**src/rtl/traffic_controller_param_pkg.sv**
```systemverilog
// rtl/traffic_controller_param_pkg.sv - phase encoding, lamp constants and helpers for the traffic controller
package traffic_pkg;

    typedef enum logic [1:0] {
        ALL_RED = 2'b00,
        GREEN   = 2'b01,
        YELLOW  = 2'b10
    } phase_e;

    localparam logic [2:0] LAMP_RED = 3'b100;
    localparam logic [2:0] LAMP_YEL = 3'b010;
    localparam logic [2:0] LAMP_GRN = 3'b001;

    function automatic int max3(input int a, input int b, input int c);
        int m;
        m = (a > b) ? a : b;
        return (m > c) ? m : c;
    endfunction

    function automatic logic [2:0] lamp_slice(input phase_e ph, input logic is_active);
        logic [2:0] s;
        s = LAMP_RED;
        if (is_active && ph == GREEN)  s = LAMP_GRN;
        if (is_active && ph == YELLOW) s = LAMP_YEL;
        return s;
    endfunction

endpackage

```
**src/rtl/rr_demand_picker.sv**
```systemverilog
// rtl/rr_demand_picker.sv - chooses the next approach: valid emergency first, else round-robin demand scan
module rr_demand_picker #(
    parameter int N_APPR = 4,
    parameter int IW     = $clog2(N_APPR)
) (
    input  logic [N_APPR-1:0] req,
    input  logic [IW-1:0]     active_id,
    input  logic              emerg_valid,
    input  logic [IW-1:0]     emerg_id,
    output logic              emerg_ok,
    output logic [IW-1:0]     sel,
    output logic              other_req
);

    logic [IW-1:0] scan_sel;
    logic [IW-1:0] cand;

    always_comb begin
        emerg_ok  = emerg_valid && (32'(emerg_id) < N_APPR);
        other_req = |(req & ~(N_APPR'(1) << active_id));
        scan_sel  = IW'((int'(active_id) + 1) % N_APPR);
        cand      = '0;
        // Walk from farthest to nearest so the nearest requester wins; the current approach is k=N_APPR.
        for (int k = N_APPR; k >= 1; k--) begin
            cand = IW'((int'(active_id) + k) % N_APPR);
            if (req[cand]) scan_sel = cand;
        end
        sel = emerg_ok ? emerg_id : scan_sel;
    end

endmodule

```
**src/rtl/traffic_controller_param.sv**
```systemverilog
// rtl/traffic_controller_param.sv - N-approach traffic light controller with demand extension and emergency preemption
module traffic_controller_param
    import traffic_pkg::*;
#(
    parameter int N_APPR    = 4,
    parameter int GREEN_MIN = 8,
    parameter int GREEN_MAX = 16,
    parameter int YEL_T     = 3,
    parameter int AR_T      = 2
) (
    input  logic                       clk,
    input  logic                       rst,
    input  logic [N_APPR-1:0]          req,
    input  logic                       emerg_valid,
    input  logic [$clog2(N_APPR)-1:0]  emerg_id,
    output logic [3*N_APPR-1:0]        lights,
    output logic [$clog2(N_APPR)-1:0]  active_id,
    output logic [1:0]                 phase
);

    localparam int IW = $clog2(N_APPR);
    // Timer is wide enough for the longest interval so yellow/all-red never hit saturation early.
    localparam int TW = $clog2(max3(GREEN_MAX, YEL_T, AR_T) + 1);

    phase_e              state_q, state_d;
    logic [TW-1:0]       timer_q, timer_d;
    logic [IW-1:0]       active_q, active_d;
    logic [3*N_APPR-1:0] lights_q, lights_d;

    logic          emerg_ok;
    logic [IW-1:0] sel;
    logic          other_req;
    int            t_next;

    rr_demand_picker #(
        .N_APPR (N_APPR),
        .IW     (IW)
    ) u_picker (
        .req         (req),
        .active_id   (active_q),
        .emerg_valid (emerg_valid),
        .emerg_id    (emerg_id),
        .emerg_ok    (emerg_ok),
        .sel         (sel),
        .other_req   (other_req)
    );

    always_ff @(posedge clk) begin
        if (rst) begin
            state_q  <= ALL_RED;
            timer_q  <= '0;
            active_q <= IW'(N_APPR - 1);
            lights_q <= {N_APPR{LAMP_RED}};
        end else begin
            state_q  <= state_d;
            timer_q  <= timer_d;
            active_q <= active_d;
            lights_q <= lights_d;
        end
    end

    always_comb begin
        state_d  = state_q;
        active_d = active_q;
        timer_d  = (timer_q == '1) ? timer_q : timer_q + 1'b1;
        t_next   = int'(timer_q) + 1;
        case (state_q)
            ALL_RED: begin
                if (t_next >= AR_T) begin
                    state_d  = GREEN;
                    active_d = sel;
                    timer_d  = '0;
                end
            end
            GREEN: begin
                if (emerg_ok) begin
                    if (emerg_id != active_q) begin
                        state_d = YELLOW;
                        timer_d = '0;
                    end
                end else if ((t_next >= GREEN_MIN && other_req) || t_next >= GREEN_MAX) begin
                    state_d = YELLOW;
                    timer_d = '0;
                end
            end
            YELLOW: begin
                if (t_next >= YEL_T) begin
                    state_d = ALL_RED;
                    timer_d = '0;
                end
            end
            default: begin
                state_d = ALL_RED;
                timer_d = '0;
            end
        endcase
    end

    always_comb begin
        lights_d = '0;
        for (int i = 0; i < N_APPR; i++) begin
            lights_d[3*i +: 3] = lamp_slice(state_d, active_d == IW'(i));
        end
    end

    assign lights    = lights_q;
    assign active_id = active_q;
    assign phase     = state_q;

endmodule
```
**config.mk**
```make
export PLATFORM = ihp-sg13g2
export DESIGN_NAME = traffic_controller_param
export DESIGN_NICKNAME = d
export VERILOG_FILES = /design/src/rtl/traffic_controller_param_pkg.sv /design/src/rtl/rr_demand_picker.sv /design/src/rtl/traffic_controller_param.sv
export SDC_FILE = /design/constraint.sdc
export NUM_CORES = 1
export LEC_CHECK = 0
export ABC_AREA = 1
export BUFFER_PORTS_ARGS = -buffer_cell sg13g2_buf_4
export CORE_MARGIN = 20
export CORE_UTILIZATION = 40
export CTS_CLUSTER_DIAMETER = 100
export DETAILED_ROUTE_END_ITERATION = 7
export REMOVE_ABC_BUFFERS = 1
export SLEW_MARGIN = 20
export SYNTH_ARGS = -nofsm -noshare
export SYNTH_HDL_FRONTEND = slang
export SYNTH_HIERARCHICAL = 1
export SYNTH_SLANG_ARGS = --single-unit
```
**constraint.sdc**
```tcl
create_clock -name clk -period 3.8 [get_ports clk]
set_clock_uncertainty 0.15 [all_clocks]
set_input_delay 0.57 -clock clk [delete_from_list [all_inputs] [get_ports clk]]
set_output_delay 0.57 -clock clk [all_outputs]
set_load 0.05 [all_outputs]
```
; ---- Yosys cells after proc, flatten, opt, wreduce, memory -nomap -nowiden
; Cells that the tools add are included.
[op_classes]
n_addsub = 6
magnitude_cmp = 8
eq_ne = 9
shifts = 1
muxes = 36
bitwise_logic = 2
reduce_logical = 17
[op_table]
columns = cell, count
row1 = $mux W5, 6
row2 = $mux W2, 12
row3 = $mux W3, 8
row4 = $pmux W5 S3, 1
row5 = $ge A6 B2 Y1 const B, 2
row6 = $lt A2 B3 Y1 const B, 4
row7 = $logic_and A1 B1 Y1, 9
row8 = $bmux W1 S2, 4
row9 = $eq A2 B2 Y1 const B, 4
row10 = $reduce_or A2 Y1, 4
row11 = $add A5 B1 Y6 const B, 1
row12 = $eq A2 B1 Y1 const B, 3
row13 = $ge A6 B4 Y1 const B, 1
row14 = $ge A6 B5 Y1 const B, 1
row15 = $pmux W2 S3, 1
row16 = $add A5 B1 Y5 const B, 1
row17 = $eq A5 B5 Y1 const B, 1
row18 = $add A2 B1 Y2 const B, 2
row19 = $add A2 B2 Y2 const B, 2
row20 = $and A4 B4 Y4, 1
row21 = $logic_not A2 Y1, 2
row22 = $mux W1, 4
row23 = $not A4 Y4, 1
row24 = $reduce_or A4 Y1, 1
row25 = other kinds (3), 3
[totals]
reg_bits = 21

; ---- Logic depth before layout (Yosys ltp)
; Gate-level depths: netlist (run 1).
[depth]
depth_word = 14
ltp_mapped = 17
mapped_depth_nobuf = 16

; ---- Hierarchy
; Netlist (run 1), hierarchy kept.
[by_module_without_submodules]
columns = module, instances, cells_each, area_per_inst_um2, seq_area_each_um2
row1 = traffic_controller_param, 1, 101, 1696.4, 1028.8
row2 = rr_demand_picker, 1, 57, 499.0, 0.0

; ---- Least setup slack after synthesis (run 1)
; No wires, ideal clock.
[synth_path]
kind = input -> register
start = input req[0]
end = register lights_q[3] (netlist: lights[3])
arrival_time_ns = 1.474
setup_slack_ns = 2.054
stages = 15
path_buffers = 0
cell_sequence = inv_1 > nand2_1 > nand2_1 > nor2_2 > nor2_2 > nand2_2 > nand2_2 > nand2_2 > nand2_1 > nand3_1 > nand2_1 > inv_1 > o21ai_1 > nand3_1 > nor2_1
[synth_via]
elab_chain_len = 12
elab_cells_between_ends = 29
cone_classes = 3 x eq/ne / 19 x mux / 1 x bitwise / 6 x reduce/logical
[synth_lines]
columns = element, line_no
row1 = "start, declared", traffic_controller_param.sv:13  ; input logic [N_APPR-1:0] req,
row2 = $bmux W1 S2, rr_demand_picker.sv:26  ; if (req[cand]) scan_sel = cand;
row3 = $mux W1 (implied by the code), rr_demand_picker.sv:26
row4 = $mux W2 (3 in series), rr_demand_picker.sv:26
row5 = $mux W2 (*), rr_demand_picker.sv:26
row6 = $mux W2 (*), rr_demand_picker.sv:28  ; sel = emerg_ok ? emerg_id : scan_sel;
row7 = named net sel[0], traffic_controller_param.sv:31  ; logic [IW-1:0] sel;
row8 = $mux W2 (*), traffic_controller_param.sv:69  ; if (t_next >= AR_T) begin
row9 = $mux W2 (*), traffic_controller_param.sv:67  ; case (state_q)
row10 = $eq A2 B1 Y1 (*), traffic_controller_param.sv:102  ; lights_d[3*i +: 3] = lamp_slice(state_d, active_d == IW'(i));
row11 = "$logic_and A1 B1 Y1, on equally long branches", "traffic_controller_param_pkg.sv:23, traffic_controller_param_pkg.sv:24"
row12 = $mux W3 or $reduce_or A2 Y1 (tied branches), n/a
row13 = "end signal, assigned", traffic_controller_param.sv:53  ; lights_q <= {N_APPR{LAMP_RED}};
row14 = "end signal, assigned", traffic_controller_param.sv:58  ; lights_q <= lights_d;
row15 = "end, declared", traffic_controller_param.sv:28  ; logic [3*N_APPR-1:0] lights_q, lights_d;
; Mark *: on every way through the listed nets, which the timed path passes. The rest lies on a longest branch. The select of a mux whose other input is x is not followed.
; A chain may end at the register's enable or synchronous reset.

; ---- Worst setup path in the final report (run 1)
[layout_path]
start = register active_q[0] (netlist: active_id[0])
end = register lights_q[3] (netlist: lights[3])
[layout_via]
elab_chain_len = 13
elab_cells_between_ends = 37
cone_classes = 4 x add/sub / 4 x eq/ne / 1 x shift / 20 x mux / 2 x bitwise / 6 x reduce/logical
[layout_lines]
columns = element, line_no
row1 = "start, declared", traffic_controller_param.sv:27  ; logic [IW-1:0] active_q, active_d;
row2 = "start signal, assigned", traffic_controller_param.sv:52  ; active_q <= IW'(N_APPR - 1);
row3 = "start signal, assigned", traffic_controller_param.sv:57  ; active_q <= active_d;
row4 = $add A2 B1 Y2, rr_demand_picker.sv:25  ; cand = IW'((int'(active_id) + k) % N_APPR);
row5 = $bmux W1 S2, rr_demand_picker.sv:26
row6 = $mux W1 (implied by the code), rr_demand_picker.sv:26
row7 = $mux W2 (3 in series), rr_demand_picker.sv:26
row8 = $mux W2 (*), rr_demand_picker.sv:26
row9 = $mux W2 (*), rr_demand_picker.sv:28
row10 = named net sel[0], traffic_controller_param.sv:31
row11 = $mux W2 (*), traffic_controller_param.sv:69
row12 = $mux W2 (*), traffic_controller_param.sv:67
row13 = $eq A2 B1 Y1 (*), traffic_controller_param.sv:102
row14 = "$logic_and A1 B1 Y1, on equally long branches", "traffic_controller_param_pkg.sv:23, traffic_controller_param_pkg.sv:24"
row15 = $mux W3 or $reduce_or A2 Y1 (tied branches), n/a
; Marked as above.

==> impl_metrics.toml, run 1 <==
[run_status]
status = "complete, no violations"

[sta]
fin_tns_setup_ps = 0
maxSlewViolCount = 0
drv_fanout = 0
hold_viol_final = 0
hold_ws_ps = 255
timing.final.crit_period_ps = 1890
max_freq_mhz = 528
slew_headroom_pct = 89.2
grt_setup_unrepaired = "no"
period_share_pct = 49.8
tightest_slew_ps = 271
final-setup-viol-count = 0

[finish]
layout.cells.non_filler = 210
n_antenna_cell = 0
num-fill-cells = 312
area_growth_pct = 24.8
nNetsFinal = 218
fin_util_pct = 54.5
drive_gt1_share_pct = 20.0

[run]
drv_cap = 0

[pwr]
total_power_uw = 638
p_leak_nw = 153
ir_worst_vdd_v = 0.00177
p_per_area_nw_per_um2 = 233

[detailed_routing]
routedWlPerCell_um = 18.7
dr.pass1.iters = 4
metal3_length_um = 1580
drt-total-wl_um = 3920
drc = 0
via_per_inst = 5.13
top_layer = "Metal4"
wl_metal4_um = 75
ant_nets = 0
metal2_length_um = 2270
dr_total_vias = 1078
first_iter_violations = 59

[synthesis]
syn_avg_cell_area_um2 = 13.9
synth_top_area_share_pct = 46.9
netlist.top_cell.by_area = "dfrbpq_1"
synth_mux_area_share_pct = 0
seq_area_frac_synth_pct = 46.9
synth_area_um2 = 2200
synthTopCellsByArea = "dfrbpq_1 47%, nand2_1 12%, nor2_1 6.6%"
yosysWarnings = 4
synth_cell_types = 24
synth-simple-area-share_pct = 36.1
synth-xor-area-share_pct = 1.98
synth_comb_area_leader = "simple AND/OR/NAND/NOR gates"
synth_compound_area_share_pct = 6.94
synthCells = 158
ys_ff_latch = 21

[clock_tree]
clkTransAtPathRegs_ps = 40
hold_buffers = 0
cts-root-buf = "buf_4"
cts_setup_buffers = 0
cts_made_buffers = 5
tritoncts = "built"
ctsResizeCount = 0
clockBufferDepth = 2
htreeDepth = 2
clkSinkCount = 21
clk_latency_ps = 190

[floorplanning]
tap_cells = 0
core_um2 = 5030
die_x_um = 114
die_h_um = 114
initial_core_util_pct = 43.7
placementRows = 18
die-area_um2 = 13000
ios = 25

[global_routing]
track_usage_pct = 4.70
antenna_found_initial = 0
grt_pass1_wl_um = 6560
grt_max_degree = 9
grt_pass1_vias = 1117
overflow = 0

[hold_path]
hp-class = "reg2reg"

[setup_path]
critPathRequiredTime_ps = 3720
arrival_ps = 1810
end_kind = "register"
cp-start-kind = "register"
critPathMaxFanout = 8
crit_type = "reg2reg"

[placed_design]
io_buffer_count = 24
place_congestion = 0.488
dp.cells = 202
hpwl_um = 3210
==> flip-flops by register name, summed over array words and instances, names as in the netlist <==
signal     cells
lights        12
active_id      2
timer_q        5
phase          2
==> cells in the final DEF, fill, tap and decap left out <==
cell      synthesis  final
nand2b_1          5      5
a22oi_1           2      2
a21oi_1           8      8
buf_1             1      2
buf_4             0     29
inv_1            17     20
a21o_1            1      1
o21ai_1           5      5
nor2b_1           2      2
nand2_1          36     36
nand2_2           4      4
inv_4             1      1
xnor2_1           2      2
dfrbpq_1         21     21
nor3_2            1      1
inv_2             2      2
tiehi             1     21
and2_1            1      1
nor2_1           20     20
nand3_1          12     12
nor2_2            5      5
nor3_1            4      4
xor2_1            1      1
nand4_1           5      5
==> synthesized netlist by cell type <==
| cell | count |
|---|---|
| dfrbpq_1 | 21 |
| and2_1 | 1 |
| xor2_1 | 1 |
| a21oi_1 | 8 |
| nor3_2 | 1 |
| nand3_1 | 12 |
| a21o_1 | 1 |
| nand2_1 | 36 |
| nor2b_1 | 2 |
| buf_1 | 1 |
| nor3_1 | 4 |
| nor2_2 | 5 |
| nor2_1 | 20 |
| tiehi | 1 |
| inv_2 | 2 |
| buf_16 | 1 |
| xnor2_1 | 2 |
| a22oi_1 | 2 |
| nand2b_1 | 5 |
| o21ai_1 | 5 |
| nand4_1 | 5 |
| inv_1 | 17 |
| nand2_2 | 4 |
| inv_4 | 1 |
==> cell families (layout without fill, tap and decap cells) <==
family / count (synthesis) / after routing
AO/OA/AOI/OAI: 16 / 16
XOR/XNOR: 3 / 3
buffers and inverters: 22 / 54
flip-flops: 21 / 21
other: 1 / 21
AND/OR/NAND/NOR: 95 / 95
==> power by group <==
part           total [mW]  switching, mW  internal (mW)
clock               0.100         0.0492         0.0508
sequential          0.333         0.0102          0.322
combinational       0.206          0.134         0.0715
total               0.638          0.194          0.445
==> path summary, 6_finish.rpt <==
kind / startpoint / endpoint / depth (start not counted) / slack [ps]
max: active_id[0] / lights[3] / 15 / 1910
min: phase[1] / timer_q[1] / 2 / 250
max reg2reg: active_id[0] / lights[3] / 15 / 1910
min reg2reg: phase[1] / timer_q[1] / 2 / 250
==> metal layers <==
layer | GRT usage, % | vias to the layer above
Metal1 | - | 602
Metal4 | 0 | 0
Metal3 | 6.45 | 20
Metal2 | 13.2 | 456
Metal5 | 0 | -
==> cell type report <==
cell class	count	area, µm²	share of cell area [%]
Tie cell	21	152	5.56
Multi-Input combinational cell	114	989	36.1
Inverter	20	118	4.30
Sequential cell	21	1030	37.5
Timing Repair Buffer	26	363	13.2
Clock inverter	3	16.3	0.596
Clock buffer	5	72.6	2.65
==> metrics by stage <==
stage                     worst slack, ps  cell area, µm²
after floorplan                      2020            2290
after global placement               1810            2650
after detailed placement             1760            2650
after CTS                            1910            2740
after global routing                 1680            2740
final                                1910            2740
==> worst max-delay path: stages (launching register included) <==
cell	delay, ps
dfrbpq_1	250
buf_1	220
inv_4	70
nand2_1	40
nand2_1	110
nor2_2	90
nor2_2	50
nand2_2	30
nand2_2	50
nand3_1	40
nand3_1	80
nand2_1	50
inv_1	40
o21ai_1	240
nand3_1	180
nor2_1	80
(Power assumes the default switching activity.)
==> run 2: changes to the inputs <==
- clock period: 3.8 -> 1.85 ns (I/O delays scaled with it)
==> run 2 against run 1 <==
Compared with the run above:
- combinational power increased by 110%
- largest power group unchanged
- utilization increased by 0.69 points
- highest routed layer unchanged
- largest cell class unchanged
- global-route usage decreased by 0.11 points
- sequential share of layout area decreased by 0.40 points
- sequential power increased by 110%
- die area unchanged
- non-clock buffer count increased by 1
- worst setup slack got worse by 1700 ps
- total power increased by 110%
- critical path depth unchanged
==> impl_metrics.toml, run 2 (synthesized netlist as in run 1, its figures left out) <==
[detailed_routing]
ant_nets = 0
routedWlPerCell_um = 18.3
top_layer = "Metal4"
dr.pass1.iters = 4
via_per_inst = 5.15
wl_metal4_um = 28
metal2_length_um = 2270
first_iter_violations = 45
dr_total_vias = 1086
metal3_length_um = 1570
drc = 0
drt-total-wl_um = 3870

[clock_tree]
clockBufferDepth = 2
clkTransAtPathRegs_ps = 40
clk_latency_ps = 190
cts_made_buffers = 5
cts-root-buf = "buf_4"
clkSinkCount = 21
tritoncts = "built"
hold_buffers = 0
htreeDepth = 2

[floorplanning]
initial_core_util_pct = 43.7
die-area_um2 = 13000
die_h_um = 114
die_x_um = 114
core_um2 = 5030
placementRows = 18
tap_cells = 0
ios = 25

[finish]
nNetsFinal = 219
final_cell_mix = "34 x nand2_1, 29 x buf_4, 21 x tiehi"
design_area_um2 = 2770
fin_util_pct = 55.2
area_growth_pct = 26.4
largest_reg_flops = 12
layout_commonest_cell = "nand2_1"
n_antenna_cell = 0
drive_gt1_share_pct = 22.3

[placed_design]
hpwl_um = 3250
pre_cts_slack_ps = 69.5
place_congestion = 0.487
place_area_um2 = 2650
io_buffer_count = 24

[setup_path]
startpoint = "active_id[0]"
crit_type = "reg2reg"
critical-path-max-stage-delay_ps = 220
r2r-start = "active_id[0]"
crit_end = "lights[9]"
reg2reg_to = "lights[9]"
end_kind = "register"
arrival_ps = 1560
cp-start-kind = "register"
critPathRequiredTime_ps = 1760
rrSetupSlack_ps = 200
crit_chain = "buf_8, inv_4, nand2_1, nand2_2, nor2_2, nor2b_1, nand2_1, nand2_1, nand2_1, nand2b_1, o21ai_1, inv_1, o21ai_1, nand3_1, nor2_1"
critPathMaxFanout = 8
critPathSlowestCell = "dfrbpq_2"
crit_path_frequent_cell = "nand2_1"
reg2reg_depth = 15

[hold_path]
hp-class = "in2reg"

[global_routing]
grt_pass1_vias = 1092
track_usage_pct = 4.59
overflow = 0
grt_pass1_wl_um = 6470
grt_max_degree = 9
antenna_found_initial = 0

[pwr]
combinationalPowerShare_pct = 32.9
intPower_uw = 927
p_leak_nw = 152
switching_share_pct = 30.0
p_clk_share_pct = 15.4
seqPwrFrac_pct = 51.7
p_per_area_nw_per_um2 = 478
ir_worst_vdd_v = 0.00965
switchingPower_uw = 398

[run]
drv_cap = 0

[sta]
maxSlewViolCount = 0
drv_fanout = 0
fin_tns_setup_ps = 0
period_share_pct = 89.0
grt_setup_unrepaired = "no"
final-setup-viol-count = 0
worst_slack_ps = 203
hold_viol_final = 0
tightest_slew_ps = 248
max_freq_mhz = 607
timing.final.crit_period_ps = 1650
slew_headroom_pct = 90.1
hold_ws_ps = 89.4

[run_status]
status = "complete, no violations"
[run 2: metal layers]
metal | track usage (%) | vias to the layer above
Metal2 | 13.0 | 461
Metal5 | 0 | -
Metal4 | 0 | 0
Metal1 | - | 610
Metal3 | 6.19 | 15
[run 2: final cells by class]
cell class                 instances  area, µm²
fill                             308       2260
inverter                          20        118
clock inverter                     3       16.3
timing repair buffer              27        388
sequential                        21       1030
clock buffer                       5       72.6
multi-input combinational        114        996
tie                               21        152
[run 2: timing repair]
action                                 4_1_cts  5_1_grt
setup endpoints to repair                    0       12
setup buffers                                0        1
endpoints found under the hold margin        0        0
gates resized for setup                      0        6
[run 2: critical path: cells and delay by family (launching register included)]
kind	cells	cell delay (ps)
simple gates	10	680
buf+inv	3	180
flops	1	220
compound gates	2	270
[run 2: stage by stage]
| stage | power (mW) | std cells |
|---|---|---|
| floorplan | 0.988 | 176 |
| finish | 1.33 | 211 |
| global placement | 1.10 | 202 |
| CTS | 1.32 | 210 |
| detailed placement | 1.11 | 202 |
| global route | 1.40 | 211 |
[run 2: how the worst min path moves through the flow]
stage,start,end,slack [ps],cells after the start
after floorplan,rst,phase[0],180,1
after global placement,phase[1],timer_q[1],250,2
after detailed placement,phase[1],timer_q[1],250,2
after CTS,rst,phase[1],80,2
after global routing,rst,phase[0],80,2
final,rst,phase[1],90,2
[run 2: power groups by stage]
| stage | sequential [mW] | clock [mW] | combinational [mW] |
|---|---|---|---|
| after floorplan | 0.762 | 0 | 0.226 |
| after global placement | 0.690 | 0 | 0.412 |
| after detailed placement | 0.691 | 0 | 0.420 |
| after CTS | 0.683 | 0.214 | 0.421 |
| after global routing | 0.687 | 0.231 | 0.483 |
| final | 0.685 | 0.205 | 0.436 |
==> run 3: changes to the inputs <==
- REMOVE_ABC_BUFFERS: 1 -> not set
==> run 3 against run 2 <==
Compared with the run above:
- clock-buffer cell count stayed put
- global-route usage stayed put
- utilization is 0.072 points lower
- fmax is 1.6% lower
- sequential share of layout area hardly changed
- combinational power is 2% lower
- register-to-register slack worse by 30 ps
- sequential power is 0.6% higher
- critical path type unchanged
==> impl_metrics.toml, run 3 (synthesized netlist as in run 1, its figures left out) <==
[run_status]
status = "complete, no violations"

[finish]
n_antenna_cell = 0
num-fill-cells = 318
final_cell_mix = "36 x nand2_1, 29 x buf_4, 21 x tiehi"
layout.cells.non_filler = 213
multi_input_area_um2 = 994
drive_gt1_share_pct = 21.1
layout_commonest_cell = "nand2_1"
largest_reg_flops = 12
regArea_um2 = 1030
area_growth_pct = 26.2
fin_util_pct = 55.1
nNetsFinal = 221

[setup_path]
rrSetupSlack_ps = 180
reg2reg_depth = 14
r2r-start = "active_id[0]"
crit_chain = "buf_1, nand2_1, nand2_1, nand2_1, nor2b_1, nand2_1, nand2_1, nand2_1, nand2b_1, o21ai_1, inv_1, o21ai_1, nand3_1, nor2_1"
end_kind = "register"
cp_num_buf_inv = 2
critical-path-max-stage-delay_ps = 240
reg2reg_to = "lights[9]"
critPathRequiredTime_ps = 1760
cp-start-kind = "register"
crit_path_frequent_cell = "nand2_1"
crit_type = "reg2reg"
arrival_ps = 1590
cp_top_family = "simple AND/OR/NAND/NOR gates"
critPathSlowestCell = "dfrbpq_2"
critPathMaxFanout = 7

[pwr]
seqPwrFrac_pct = 52.0
switchingPower_uw = 402
combinationalPowerShare_pct = 32.1
ir_worst_vdd_v = 0.00368
switching_share_pct = 30.3
p_clk_share_pct = 15.9
total_power_mw = 1.33
intPower_uw = 924
p_per_area_nw_per_um2 = 479
p_leak_nw = 149

[clock_tree]
clkTransAtPathRegs_ps = 50
htreeDepth = 2
cts_made_buffers = 5
cts-root-buf = "buf_4"
clockBufferDepth = 2
clkSinkCount = 21
tritoncts = "built"
clk_latency_ps = 190

[hold_path]
hp-class = "in2reg"
hold_depth = 2
min_to = "phase[0]"
hp-start = "rst"

[global_routing]
antenna_found_initial = 0
overflow = 0
grt_pass1_vias = 1091
grt_pass1_wl_um = 6570
track_usage_pct = 4.59
grt_max_degree = 9

[placed_design]
hpwl_um = 3180
pre_cts_slack_ps = 108
place_congestion = 0.483
io_buffer_count = 24
dp.cells = 203

[sta]
fin_tns_setup_ps = 0
grt_setup_unrepaired = "no"
final-setup-viol-count = 0
hold_viol_final = 0
worst_slack_ps = 177
tightest_slew_ps = 200
maxSlewViolCount = 0
max_freq_mhz = 598
period_share_pct = 90.4
timing.final.crit_period_ps = 1670
drv_fanout = 0
slew_headroom_pct = 92.0

[floorplanning]
ios = 25
initial_core_util_pct = 43.7
tap_cells = 0
die_h_um = 114
core_um2 = 5030
die-area_um2 = 13000
die_x_um = 114
placementRows = 18

[detailed_routing]
routedWlPerCell_um = 18.2
dr.pass1.iters = 4
ant_nets = 0
drt-total-wl_um = 3880
via_per_inst = 4.99
dr_total_vias = 1063
drc = 0
first_iter_violations = 62

[run]
drv_cap = 0
-- run 3: cell count changes in the layout (fill, tap and decap cells not counted) --
cell / previous run / this run
buf_8: 1 / 0
a21oi_2: 0 / 1
buf_1: 1 / 4
a21oi_1: 8 / 7
nand2_1: 34 / 36
nand2_2: 6 / 4
-- run 3: final cells by class --
| cell class | instances | share of cell area [%] |
|---|---|---|
| Sequential cell | 21 | 37.2 |
| Clock buffer | 5 | 2.62 |
| Multi-Input combinational cell | 114 | 35.9 |
| Timing Repair Buffer | 29 | 13.9 |
| Tie cell | 21 | 5.50 |
| Clock inverter | 3 | 0.589 |
| Inverter | 20 | 4.26 |
-- run 3: worst max-delay path by stage --
stage	start	endpoint	slack, ps	depth (start not counted)
after floorplan	active_id[0]	lights[3]	120	14
after global placement	active_id[0]	lights[3]	150	15
after detailed placement	active_id[0]	lights[3]	110	15
after CTS	active_id[0]	lights[3]	80	15
after global routing	active_id[1]	lights[9]	3	13
final	active_id[0]	lights[9]	180	14
-- run 3: worst reg2reg max path, stage by stage, from the launching register on --
cell	delay, ps
dfrbpq_2	240
buf_1	120
nand2_1	80
nand2_1	50
nand2_1	60
nor2b_1	80
nand2_1	40
nand2_1	60
nand2_1	40
nand2b_1	60
o21ai_1	90
inv_1	60
o21ai_1	180
nand3_1	160
nor2_1	80
-- run 3: power groups by stage --
| stage | combinational (mW) | clock, mW | sequential [mW] |
|---|---|---|---|
| after floorplan | 0.251 | 0 | 0.759 |
| after global placement | 0.408 | 0 | 0.694 |
| after detailed placement | 0.414 | 0 | 0.696 |
| after CTS | 0.416 | 0.217 | 0.688 |
| after global routing | 0.476 | 0.234 | 0.693 |
| final | 0.426 | 0.210 | 0.689 |
-- run 3: layer usage --
metal	wire, µm	GRT usage [%]
Metal3	1620	6.76
Metal2	2170	12.3
Metal5	0	0
Metal4	91	0
-- run 3: what timing repair did --
| item | 4_1_cts | 5_1_grt |
|---|---|---|
| hold buffers | 0 | 0 |
| setup endpoints to repair | 0 | 11 |
| hold endpoints to repair | 0 | 0 |
| setup buffers | 0 | 2 |
| gates resized for setup | 0 | 2 |
-- run 3: per-stage QoR --
stage               hold slack (ps)  cell area [µm²]
floorplan                       183             2340
global placement                251             2660
detailed placement              251             2660
CTS                            81.1             2750
global route                   71.5             2770
finish                         86.3             2770
